$ cat config.mk
export PLATFORM = ihp-sg13g2
export DESIGN_NAME = rr_sel_arbiter
export DESIGN_NICKNAME = d
export VERILOG_FILES = /design/src/rtl/rr_sel_arbiter.sv
export SDC_FILE = /design/constraint.sdc
export NUM_CORES = 1
export LEC_CHECK = 0
export ABC_CLOCK_PERIOD_IN_PS = 1500
export BUFFER_PORTS_ARGS = -buffer_cell sg13g2_buf_4
export CAP_MARGIN = 20
export CORE_UTILIZATION = 35
export DETAILED_ROUTE_END_ITERATION = 10
export PLACE_DENSITY = 0.66
export SLEW_MARGIN = 20
export SYNTH_ARGS = -nofsm -noshare
export SYNTH_HDL_FRONTEND = slang
export SYNTH_SLANG_ARGS = --single-unit
$ cat constraint.sdc
create_clock -name clk -period 1.5 [get_ports clk]
set_clock_uncertainty 0.15 [all_clocks]
set_input_delay 0.225 -clock clk [delete_from_list [all_inputs] [get_ports clk]]
set_output_delay 0.225 -clock clk [all_outputs]
set_load 0.01 [all_outputs]
$ cat src/rtl/rr_sel_arbiter.sv
// Round-robin arbiter driving the 2-bit select of a 4:1 data mux.
// Each grant is held for up to MAX_BURST accepted transfers, then priority rotates.
module rr_sel_arbiter #(
  parameter int unsigned N_REQ     = 4,
  parameter int unsigned SEL_W     = 2,
  parameter int unsigned MAX_BURST = 4
) (
  input  logic             clk,
  input  logic             rst_n,
  input  logic [N_REQ-1:0] req,
  input  logic             out_ready,
  output logic [SEL_W-1:0] sel,
  output logic [N_REQ-1:0] gnt,
  output logic             out_valid,
  output logic             xfer
);

  typedef enum logic [0:0] {StIdle, StGrant} state_e;

  localparam logic [3:0] CntLast = 4'(MAX_BURST - 1);

  state_e           state_q, state_d;
  logic [SEL_W-1:0] sel_q, sel_d;
  logic [SEL_W-1:0] ptr_q, ptr_d;
  logic [N_REQ-1:0] gnt_q, gnt_d;
  logic [3:0]       cnt_q, cnt_d;
  logic [SEL_W-1:0] winner;

  assign out_valid = (state_q == StGrant) && req[sel_q];
  assign xfer      = out_valid && out_ready;
  assign sel       = sel_q;
  assign gnt       = gnt_q;

  // Scan from the farthest offset down so the closest set bit to ptr wins.
  always_comb begin
    winner = ptr_q;
    for (int off = N_REQ - 1; off >= 0; off--) begin
      if (req[SEL_W'(32'(ptr_q) + off)]) begin
        winner = SEL_W'(32'(ptr_q) + off);
      end
    end
  end

  always_comb begin
    state_d = state_q;
    sel_d   = sel_q;
    ptr_d   = ptr_q;
    gnt_d   = gnt_q;
    cnt_d   = cnt_q;
    unique case (state_q)
      StIdle: begin
        gnt_d = '0;
        if (req != '0) begin
          state_d = StGrant;
          sel_d   = winner;
          gnt_d   = N_REQ'(1) << winner;
          cnt_d   = '0;
        end
      end
      StGrant: begin
        if (!req[sel_q] || (xfer && (cnt_q == CntLast))) begin
          // Release: sel stays put so the mux input does not glitch while idle.
          state_d = StIdle;
          gnt_d   = '0;
          cnt_d   = '0;
          ptr_d   = sel_q + SEL_W'(1);
        end else if (xfer) begin
          cnt_d = cnt_q + 4'd1;
        end
      end
      default: begin
        state_d = StIdle;
        gnt_d   = '0;
        cnt_d   = '0;
      end
    endcase
  end

  always_ff @(posedge clk) begin
    if (!rst_n) begin
      state_q <= StIdle;
      sel_q   <= '0;
      ptr_q   <= '0;
      gnt_q   <= '0;
      cnt_q   <= '0;
    end else begin
      state_q <= state_d;
      sel_q   <= sel_d;
      ptr_q   <= ptr_d;
      gnt_q   <= gnt_d;
      cnt_q   <= cnt_d;
    end
  end

endmodule
=== Word level (Yosys, flattened, before mapping) ===
Cells that the tools add are included.

* Shift-type cells: 1
* Equality and inequality tests: 4
* Add/sub/neg operators: 5
* Bitwise operators: 1
* Multiplexer cells: 24
* Reduce and logical (&&, ||, !) cells: 9
* Magnitude comparators: 5

{| class="wikitable"
|+ Operator list
! kind !! number
|-
| $mux W4 || 5
|-
| $pmux W4 S2 || 2
|-
| $lt A2 B3 Y1 const B || 5
|-
| $bmux W1 S2 || 5
|-
| $mux W2 || 4
|-
| $mux W1 || 7
|-
| $reduce_and A2 Y1 || 3
|-
| $add A2 B1 Y2 const B || 2
|-
| $add A2 B2 Y2 const B || 2
|-
| $add A4 B1 Y4 const B || 1
|-
| $eq A4 B2 Y1 const B || 1
|-
| $reduce_bool A4 Y1 || 1
|-
| $shl A1 B2 Y4 const A || 1
|-
| $logic_and A1 B1 Y1 || 3
|-
| $ne A3 B2 Y1 const B || 1
|-
| $ne A2 B1 Y1 const B || 1
|-
| $ne A2 B2 Y1 const B || 1
|-
| $pmux W1 S2 || 1
|-
| $logic_not A1 Y1 || 1
|-
| $logic_or A1 B1 Y1 || 1
|-
| $not A1 Y1 || 1
|}

* Register bits after elaboration: 13
* Word-level logic and storage cells: 54
* Bits of input ports: 7
* Output and inout port bits: 8

=== Logic depth before layout (Yosys ltp) ===
Gate-level depths: netlist of the first run.

* Depth in word-level cells: 10
* Mapped depth: 8
* Depth with buffers taken out: 6

=== Worst setup path after synthesis of the first run ===
No wires, ideal clock.

* Path type: in2reg
* From: input port req[3]
* To: register cnt_q[1]
* Setup slack: 0.328 ns
* Setup time: 0.128 ns
* Stages on the path: 8
* Required time: 1.222 ns
* Arrival time: 0.894 ns
* Path buffers: 2
* Cell sequence: buf_8 mux4_1 nand2_2 inv_4 and2_2 buf_8 nand2_2 o21ai_1

* Word-level cells in the longest chain between the ends: 8
* Elaborated cells between the ends (all ways): 13
* Those cells by class: 2 x eq/ne; 4 x mux; 7 x reduce/logical

{| class="wikitable"
|+ RTL lines
! item !! line !! source
|-
| start, declared || 10 || <nowiki>input logic [N_REQ-1:0] req,</nowiki>
|-
| $bmux W1 S2 (*) || 29 || <nowiki>assign out_valid = (state_q == StGrant) && req[sel_q];</nowiki>
|-
| $mux W1 (not written as such) (*) || 29 ||
|-
| $logic_and A1 B1 Y1 (*) || 29 ||
|-
| via out_valid || 14 || <nowiki>output logic out_valid,</nowiki>
|-
| $logic_and A1 B1 Y1 (*) || 30 || <nowiki>assign xfer = out_valid && out_ready;</nowiki>
|-
| $logic_and A1 B1 Y1 || 61 || <nowiki>if (!req[sel_q] || (xfer && (cnt_q == CntLast))) begin</nowiki>
|-
| $logic_or A1 B1 Y1 || 61 ||
|-
| $mux W4 / $ne A3 B2 Y1 (equally long branches) || n/a ||
|-
| $pmux W4 S2 / $reduce_and A2 Y1 (equally long branches) || n/a ||
|-
| end signal, assigned || 91 || <nowiki>cnt_q <= cnt_d;</nowiki>
|-
| end, declared || 26 || <nowiki>logic [3:0] cnt_q, cnt_d;</nowiki>
|}

Mark *: on every way through the listed nets, which the timed path passes. The rest lies on a longest branch. The select of a mux whose other input is x is not followed.
A chain may end at the register's enable or synchronous reset.

=== Worst setup path after layout of the first run ===
* From: register sel_q[1], in the netlist sel[1]
* To: output port xfer

* Word-level cells in the longest chain between the ends: 4

{| class="wikitable"
|+ RTL lines
! item !! line !! source
|-
| start, declared || 23 || <nowiki>logic [SEL_W-1:0] sel_q, sel_d;</nowiki>
|-
| start signal, assigned || 88 || <nowiki>sel_q <= sel_d;</nowiki>
|-
| $bmux W1 S2 || 29 ||
|-
| $mux W1 (not written as such) || 29 ||
|-
| $logic_and A1 B1 Y1 || 29 ||
|-
| $logic_and A1 B1 Y1 || 30 ||
|-
| end, declared || 15 || <nowiki>output logic xfer</nowiki>
|}

Every way passes these cells. The select of a mux whose other input is x is not followed.

==> results by group, run 1 <==
Status
  – Status: finished clean

Finish
  – Filler Cells Inserted: 239
  – Most common cell after layout, fill and taps aside: buf_4
  – Area Overhead vs Synth: 18.90%
  – NumNets Final: approximately 130
  – Share of layout cells above drive strength 1: 0.1855
  – # diodes: 0
  – Commonest non-fill, non-tap cells in the layout: 14 x buf_4, 13 x dfrbpq_1, 13 x tiehi, 9 x nor2_1, 9 x o21ai_1

Clock network
  – Post CTS Setup Buffer Count: 0
  – Post_cts resized: 0
  – CTS buffer count: 3
  – H-tree lvl count: 1
  – Clk Latency, worst-skew pair: 0.18 ns
  – Clk Tree Root Cell: buf_2
  – Clk sink count: 13
  – CTS tree: built
  – Clk slew on worst S/H paths: 0.08 ns
  – Clock buffer depth: 2
  – CTS Hold Bufs: 0

Setup path
  – Crit path DAT: 1.01 ns
  – Largest fanout on the critical path: 4
  – Worst EP required: around 1.1 ns
  – Critical path type: flip-flop to output pin
  – Critical Path Sink Type: output pin
  – Reg2reg start: sel[1]
  – Reg-to-reg endpoint: cnt_q[2]
  – Worst reg-to-reg setup slack: 0.24 ns
  – Startpoint types: flip-flop
  – FF-to-FF path depth: 4

Detailed routing
  – Drt first pass iters: 4
  – DRT antenna net count: 0
  – DRC Markers: 0
  – Vias per cell: about 5.6
  – Iter 0 DRT Violations: between 40 and 50
  – Wire per inst: 19.95 um
  – Final WL: between 2000 and 2500 um
  – Via Count: 697

Synthesis
  – Mean Syn Cell Area: between 15 and 20 um2
  – Syn Std Cell Area: 1488 um2
  – Register area share after synthesis: 0.4281
  – Register bit count reported by yosys: 13
  – Yosys warnings: 1
  – Distinct cells, synth: 28
  – Mapped Cells: 95

Hold path
  – Hold Path Stages: 2
  – Hold endpoint: sel[0]
  – Worst min-delay path startpoint: rst_n
  – Worst min path class: input port to flip-flop

Global route
  – Initial antenna violation count: 0
  – Remaining Overflow, GRT: 0
  – Total GRT Usage: 0.03778
  – Global-route wire length before repair: ~4000 um
  – Largest net degree at the start of global routing: 9
  – Vias in the first global route: 692

Power and ir drop
  – Peak VDD IR: 2.130 mV
  – Power Density: 418.9 nW/um2
  – Leakage: 142.3 nW

Timing
  – Final TNS setup: 0 ns
  – Slew @ Worst Pin: 0.2963 ns
  – Period utilisation layout: 0.9225
  – Max-fanout violation count: 0
  – Setup ws final: between 0.1 and 0.15 ns
  – Minimum clock period: between 1 and 1.5 ns
  – Setup violators final: 0
  – Worst slew margin: 0.8818
  – RSZ-0062 raised after global routing: false
  – Max Fclk: 0.7227 GHz
  – Final Hold Viols: 0
  – Final Max Slew Viols: 0

Floorplan
  – Die X: 100.2 um
  – Cell row count: 16
  – IO Pins: 15
  – Tapcell Cnt: 0
  – Initial Util: 0.3796
  – Core ar.: 3919 um2
  – Die ar.: between 10,000 and 15,000 um2
  – Die height: approximately 100 um

Placed design
  – Dpl ws: about 0.21 ns
  – Placer Congestion: 0.4395
  – Detail Placement HPWL: around 2000 um
  – # port buffers: 14

Run
  – Max Cap Violations: 0
## cells by family (layout without fill, tap and decap cells)
kind of cell | count (synthesis) | after routing | share of synthesized area
other | 1 | 13 | 0.004878
XOR/XNOR | 1 | 1 | 0.009757
multiplexers | 4 | 4 | 0.06220
AND/OR/NAND/NOR | 44 | 44 | 0.2744
buffers and inverters | 10 | 27 | 0.06708
AO/OA/AOI/OAI | 22 | 22 | 0.1536
flip-flops | 13 | 13 | 0.4281
## layout make-up
cell class | instances | area [um2] | area share
clock buffer | 3 | 27.22 | 0.01538
clock inverter | 1 | 5.443 | 0.003077
tie | 13 | 94.35 | 0.05333
sequential | 13 | 636.9 | 0.3600
timing repair buffer | 16 | 217.7 | 0.1231
multi-input combinational | 71 | 743.9 | 0.4205
inverter | 7 | 43.55 | 0.02462
## synthesized netlist by cell type
master     n  area (um2)
nor4_2     1       21.77
nand2b_1   7       63.50
o21ai_1    9       81.65
and2_1     4       36.29
or2_1      1       9.072
buf_8      2       47.17
nand3b_1   3       38.10
and2_2     1       10.89
or2_2      1       10.89
nand2_2    2       21.77
dfrbpq_1  13       636.9
nor3_1     2       18.14
a22oi_1    3       32.55
nand3_1    5       45.36
xnor2_1    1       14.52
nor2_1     9       65.32
a21o_1     2       25.40
mux4_1     1       38.10
inv_4      1       10.89
nor2b_1    3       27.22
nand2_1    4       29.03
nand4_1    1       10.89
mux2_1     3       54.43
a221oi_1   3       43.55
inv_1      6       32.66
tiehi      1       7.258
buf_2      1       9.072
a21oi_1    5       45.36
## per-stage QoR
| stage | util | area [um2] | hold slack [ns] | std cells | total power [mW] |
|---|---|---|---|---|---|
| after floorplan | - | 1575 | 0.1230 | 107 | 0.5962 |
| after global placement | 0.4431 | 1736 | 0.1369 | 120 | 0.6332 |
| after detailed placement | 0.4431 | 1736 | 0.1426 | 120 | 0.6348 |
| after CTS | 0.4514 | 1769 | 0.04532 | 124 | 0.7492 |
| after global routing | 0.4514 | 1769 | 0.04702 | 124 | 0.7766 |
| final | 0.4514 | 1769 | 0.05623 | 124 | 0.7411 |
## worst max-delay path, cell delays in order, from the launching register on
cell      delay (ns)
dfrbpq_1        0.24
mux4_1          0.25
nand2_2         0.10
inv_4           0.04
and2_1          0.10
buf_4           0.10
## flip-flops by register name, summed over array words and instances, names as in the netlist
| signal | flops |
|---|---|
| sel | 2 |
| cnt_q | 4 |
| gnt | 4 |
| state_q | 1 |
| ptr_q | 2 |
## power breakdown
part           switching, mW  internal [mW]
Sequential            0.0123          0.488
Combinational         0.0600         0.0635
Clock                 0.0749         0.0424
Total                  0.147          0.594
## how the worst max path moves through the flow
stage | to | slack (ns) | cells after the start | start
after floorplan | cnt_q[1] | 0.33 | 8 | req[3]
after global placement | sel[0] | 0.20 | 6 | req[3]
after detailed placement | sel[0] | 0.21 | 6 | req[3]
after CTS | xfer | 0.1 | 5 | sel[1]
after global routing | xfer | 0.04 | 5 | sel[1]
final | xfer | 0.12 | 5 | sel[1]
## layer usage
layer | wire, um | vias up | GRT usage
Metal5 | 0 | - | 0
Metal4 | 48 | 0 | 0
Metal3 | 1043 | 16 | 0.05803
Metal2 | 1382 | 295 | 0.09806
Metal1 | - | 386 | -
(Power assumes the default switching activity.)
==> run 2: changes to the inputs <==
- ABC_CLOCK_PERIOD_IN_PS: 1500 -> 1100
- PLACE_DENSITY: 0.66 -> 0.68
- clock period: 1.5 -> 1.1 ns (I/O delays scaled with it)
==> results by group, run 2 (same netlist as run 1, synthesis figures left out) <==
Status
  – Status: complete, but fails checks
  – Failing checks: setup timing

Detailed routing
  – Highest Signal Layer: Metal4
  – DRT antenna net count: 0
  – Detail Route Metal4 WL: about 110 um
  – Wire per inst: 19.93 um
  – WL Metal3: 1123 um
  – Via Count: 841
  – Vias per cell: around 5.5
  – Drt first pass iters: 4
  – Iter 0 DRT Violations: 54
  – Wire length on Metal2: 1813 um
  – DRC Markers: 0
  – Final WL: 3049 um

Placed design
  – # port buffers: 14
  – Placer Congestion: 0.4859
  – Dpl ws: -0.1226 ns
  – Placed cell count: 140
  – Detail Placement HPWL: 2401 um
  – Placed instance area: 1889 um2

Setup path
  – Largest fanout on the critical path: 3
  – Worst reg-to-reg setup slack: -0.15 ns
  – Reg2reg start: sel[1]
  – Worst EP required: around 0.78 ns
  – Crit path DAT: 0.98 ns
  – Critical Path Sink Type: output pin
  – FF-to-FF path depth: 8
  – Critical path type: flip-flop to output pin
  – Reg-to-reg endpoint: gnt[1]
  – Startpoint types: flip-flop

Power and ir drop
  – Power Density: 520.5 nW/um2
  – Leakage: 125.9 nW
  – Total Power: 1.069 mW
  – Peak VDD IR: 3.363 mV

Finish
  – Commonest non-fill, non-tap cells in the layout: 23 x buf_1, 13 x tiehi, 13 x buf_4, 11 x dfrbpq_1, 10 x buf_2
  – # diodes: 0
  – Filler Cells Inserted: 236
  – NumNets Final: 161
  – Final core occ: 0.5241
  – Area Overhead vs Synth: 38.05%
  – Finished Layout Cells: 153
  – Most common cell after layout, fill and taps aside: buf_1
  – Finished layout cell area: between 2000 and 2500 um2
  – Share of layout cells above drive strength 1: 0.2680

Clock network
  – Clk Tree Root Cell: buf_2
  – CTS buffer count: 3
  – CTS tree: built
  – H-tree lvl count: 1
  – Clk Latency, worst-skew pair: around 0.18 ns
  – Clk slew on worst S/H paths: 0.09 ns
  – Clock buffer depth: 2
  – Clk sink count: 13

Timing
  – Final Max Slew Viols: 0
  – Setup violators final: 13
  – Worst slew margin: 0.9082
  – Period utilisation layout: 1.177
  – Final Hold Viols: 0
  – Max Fclk: 0.7725 GHz
  – RSZ-0062 raised after global routing: true
  – Minimum clock period: 1.295 ns
  – Setup ws final: -0.1945 ns
  – Max-fanout violation count: 0
  – Slew @ Worst Pin: 0.2302 ns

Floorplan
  – Tapcell Cnt: 0
  – Core ar.: ~4000 um2
  – Die height: 100.2 um
  – Die X: 100.2 um
  – Initial Util: 0.3796
  – Die ar.: about 10,000 um2
  – IO Pins: 15
  – Cell row count: 16

Global route
  – Largest net degree at the start of global routing: 9
  – Total GRT Usage: 0.04607
  – Initial antenna violation count: 0
  – Remaining Overflow, GRT: 0
  – Vias in the first global route: between 800 and 900
  – Global-route wire length before repair: 4953 um

Hold path
  – Hold endpoint: gnt[2]
  – Worst min path class: flip-flop to flip-flop
  – Worst min-delay path startpoint: gnt[2]
  – Hold Path Stages: 2

Run
  – Max Cap Violations: 0
## run 2: cell types whose count changed in the layout (fill, tap and decap cells not counted), sizes merged
cell,delta
buf,+28
dlygate4sd3,+1
## run 2: timing repair
action	4_1_cts	5_1_grt
hold buffers	1	0
hold endpoints to repair	1	0
gates cloned	0	0
setup endpoints to repair	13	15
setup buffers	9	3
pin swaps	6	7
resized for setup	10	4
## run 2: final cells by class
| class | instances | area, um2 | share of cell area |
|---|---|---|---|
| Timing Repair Buffer | 45 | 459.0 | 0.2235 |
| Sequential cell | 13 | 640.5 | 0.3118 |
| Tie cell | 13 | 94.35 | 0.04594 |
| Clock buffer | 3 | 27.22 | 0.01325 |
| Inverter | 7 | 43.55 | 0.02120 |
| Clock inverter | 1 | 5.443 | 0.002650 |
| Multi-Input combinational cell | 71 | 783.8 | 0.3816 |
## run 2: critical path, stage by stage (launching register included)
cell and delay, ns:
dfrbpq_2 0.22, mux4_1 0.20, buf_2 0.08, nand2_2 0.07, inv_4 0.03, and2_2 0.11
buf_8 0.08
## run 2: how the worst max path moves through the flow
stage                     to  cells past startpoint    from  slack (ns)
floorplan           cnt_q[1]                      7  sel[1]       -0.01
finish                  xfer                      6  sel[1]       -0.19
detailed placement    gnt[0]                      8  req[2]       -0.12
CTS                     xfer                      6  sel[1]       -0.20
global route            xfer                      6  sel[1]       -0.24
global placement    cnt_q[1]                      8  req[0]       -0.11
## run 2: layer usage
metal	track usage	vias to the layer above
Metal5	0	-
Metal2	0.1349	369
Metal3	0.05727	28
Metal1	-	444
Metal4	0.002489	0
## run 2: power breakdown
part | total, mW | internal [mW] | switching (mW)
clock | 0.162 | 0.0579 | 0.104
sequential | 0.678 | 0.666 | 0.0116
combinational | 0.229 | 0.120 | 0.110
## run 2: per-stage QoR
stage | TNS, ns | hold WS (ns)
5_1_grt | -2.446 | 0.1905
3_3_place_gp | -0.9428 | 0.1398
4_1_cts | -1.749 | 0.1761
2_1_floorplan | -0.04145 | 0.1228
3_5_place_dp | -1.114 | 0.1522
6_report | -1.697 | 0.1686
==> run 3: changes to the inputs <==
--- a/config.mk
+++ b/config.mk
@@ -8,5 +8,5 @@
 export ABC_CLOCK_PERIOD_IN_PS = 1100
 export BUFFER_PORTS_ARGS = -buffer_cell sg13g2_buf_4
-export CAP_MARGIN = 20
+export CAP_MARGIN = 10
 export CORE_UTILIZATION = 35
 export DETAILED_ROUTE_END_ITERATION = 10
==> constraint.sdc (replaced) <==
create_clock -name clk -period 1.1 [get_ports clk]
set_clock_uncertainty 0.15 [all_clocks]
set_input_delay 0.055 -clock clk [delete_from_list [all_inputs] [get_ports clk]]
set_output_delay 0.055 -clock clk [all_outputs]
set_load 0.01 [all_outputs]
==> results by group, run 3 (same netlist as run 1, synthesis figures left out) <==
Detailed routing
  – Wire length on Metal2: around 1600 um
  – Detail Route Metal4 WL: slightly above 50 um
  – DRT antenna net count: 0
  – Via Count: 777
  – Wire per inst: 19.76 um
  – WL Metal3: around 1100 um
  – Final WL: 2746 um
  – Iter 0 DRT Violations: 37
  – DRC Markers: 0
  – Drt first pass iters: 4
  – Vias per cell: 5.590

Global route
  – Largest net degree at the start of global routing: 9
  – Global-route wire length before repair: between 4000 and 5000 um
  – Initial antenna violation count: 0
  – Total GRT Usage: 0.04026
  – Vias in the first global route: 714
  – Remaining Overflow, GRT: 0

Floorplan
  – Die height: 100.2 um
  – Tapcell Cnt: 0
  – Die ar.: 10,040 um2
  – Die X: ~100 um
  – IO Pins: 15
  – Core ar.: 3919 um2
  – Initial Util: 0.3796
  – Cell row count: 16

Clock network
  – H-tree lvl count: 1
  – Clk slew on worst S/H paths: 0.08 ns
  – Clock buffer depth: 2
  – CTS tree: built
  – Clk sink count: 13
  – Clk Latency, worst-skew pair: 0.18 ns
  – Clk Tree Root Cell: buf_2
  – CTS buffer count: 3

Timing
  – Setup ws final: -0.03407 ns
  – Period utilisation layout: 1.031
  – Max-fanout violation count: 0
  – Final Hold Viols: 0
  – Max Fclk: 0.8818 GHz
  – Minimum clock period: 1.134 ns
  – Hold slack: 0.08329 ns
  – RSZ-0062 raised after global routing: true
  – Setup violators final: 12
  – Final Max Slew Viols: 0
  – Slew @ Worst Pin: 0.1880 ns
  – Worst slew margin: 0.9250

Setup path
  – Crit path DAT: 1.04 ns
  – Top delay family on crit path: compound AO/OA/AOI/OAI gates
  – Worst EP required: 1.00 ns
  – Critical-path top delay cell: dfrbpq_2
  – Worst reg-to-reg setup slack: -0.03 ns
  – Reg2reg start: ptr_q[1]
  – Critical path depth: 6
  – FF-to-FF path depth: 6
  – Critical Path Sink Type: flip-flop
  – CP bufs+invs: 1
  – Startpoint types: flip-flop
  – Critical path cell sequence: buf_2 > nor2b_2 > o21ai_1 > a221oi_1 > nand2b_1 > a21oi_1
  – Largest fanout on the critical path: 5
  – Critical path startpoint: ptr_q[1]
  – Critical path type: flip-flop to flip-flop
  – CP max stage delay: 0.22 ns

Placed design
  – # port buffers: 14
  – Placer Congestion: ~0.44
  – Placed instance area: 1807 um2
  – Detail Placement HPWL: 2185 um
  – Placed cell count: 129

Power and ir drop
  – Peak VDD IR: 2.829 mV
  – Total Power: 1.046 mW
  – Leakage: ~130 nW
  – Power Density: 542.0 nW/um2

Hold path
  – Hold Path Stages: 4
  – Worst min path class: input port to flip-flop
  – Worst min-delay path startpoint: req[2]

Finish
  – NumNets Final: 147
  – Area Overhead vs Synth: 29.76%
  – Share of layout cells above drive strength 1: 0.2518
  – # diodes: 0
  – Finished Layout Cells: 139
  – Commonest non-fill, non-tap cells in the layout: 13 x tiehi, 13 x buf_4, 12 x buf_1, 11 x dfrbpq_1, 9 x o21ai_1
  – Final core occ: 0.4926
  – Finished layout cell area: slightly below 2000 um2

Status
  – Status: complete, but fails checks
  – Failing checks: setup timing

Run
  – Max Cap Violations: 0
## run 3: changes by cell type in the layout (fill, tap and decap cells not counted), moves of 2 or more
cell	delta
nand2_2	-3
buf_2	-3
a21oi_1	+2
nand2_1	+3
buf_1	-11
a21oi_2	-2
## run 3: metrics by stage
stage	worst slack (ns)	setup TNS [ns]
floorplan	-0.01224	-0.04145
global placement	-0.04900	-0.1857
detailed placement	-0.05061	-0.1919
CTS	-0.04299	-0.2875
global route	-0.1006	-0.9542
finish	-0.03407	-0.2314
## run 3: area by class of cell
cell class / instances / area (um2)
clock buffer: 3 / 27.22
timing repair buffer: 31 / 352.0
clock inverter: 1 / 5.443
sequential: 13 / 640.5
tie: 13 / 94.35
fill: 244 / 1989
inverter: 7 / 43.55
multi-input combinational: 71 / 767.5
## run 3: timing repair
action | in CTS | in global routing
setup buffers | 4 | 1
gates resized for setup | 1 | 8
hold endpoints to repair | 5 | 0
hold buffers | 1 | 0
endpoints found under the setup margin | 10 | 14
pin swaps | 5 | 2
## run 3: routing by layer
metal,global-route usage,vias to the layer above,part of all wire
Metal4,0,0,0.019
Metal1,-,418,-
Metal5,0,-,0
Metal2,0.1115,342,0.58
Metal3,0.05652,17,0.40
## run 3: path summary, 6_finish.rpt
check / endpoint
hold / removal: state_q
setup reg to reg: gnt[0]
setup / recovery: gnt[0]
hold reg to reg: cnt_q[1]
## run 3: power by group
part / internal [mW] / switching, mW
Sequential: 0.666 / 0.0104
Combinational: 0.107 / 0.102
Clock: 0.0578 / 0.102
## run 3: worst reg2reg max path: stages, from the launching register on
cell and delay [ns]:
dfrbpq_2 0.22, buf_2 0.09, nor2b_2 0.10, o21ai_1 0.07, a221oi_1 0.20, nand2b_1 0.10, a21oi_1 0.08
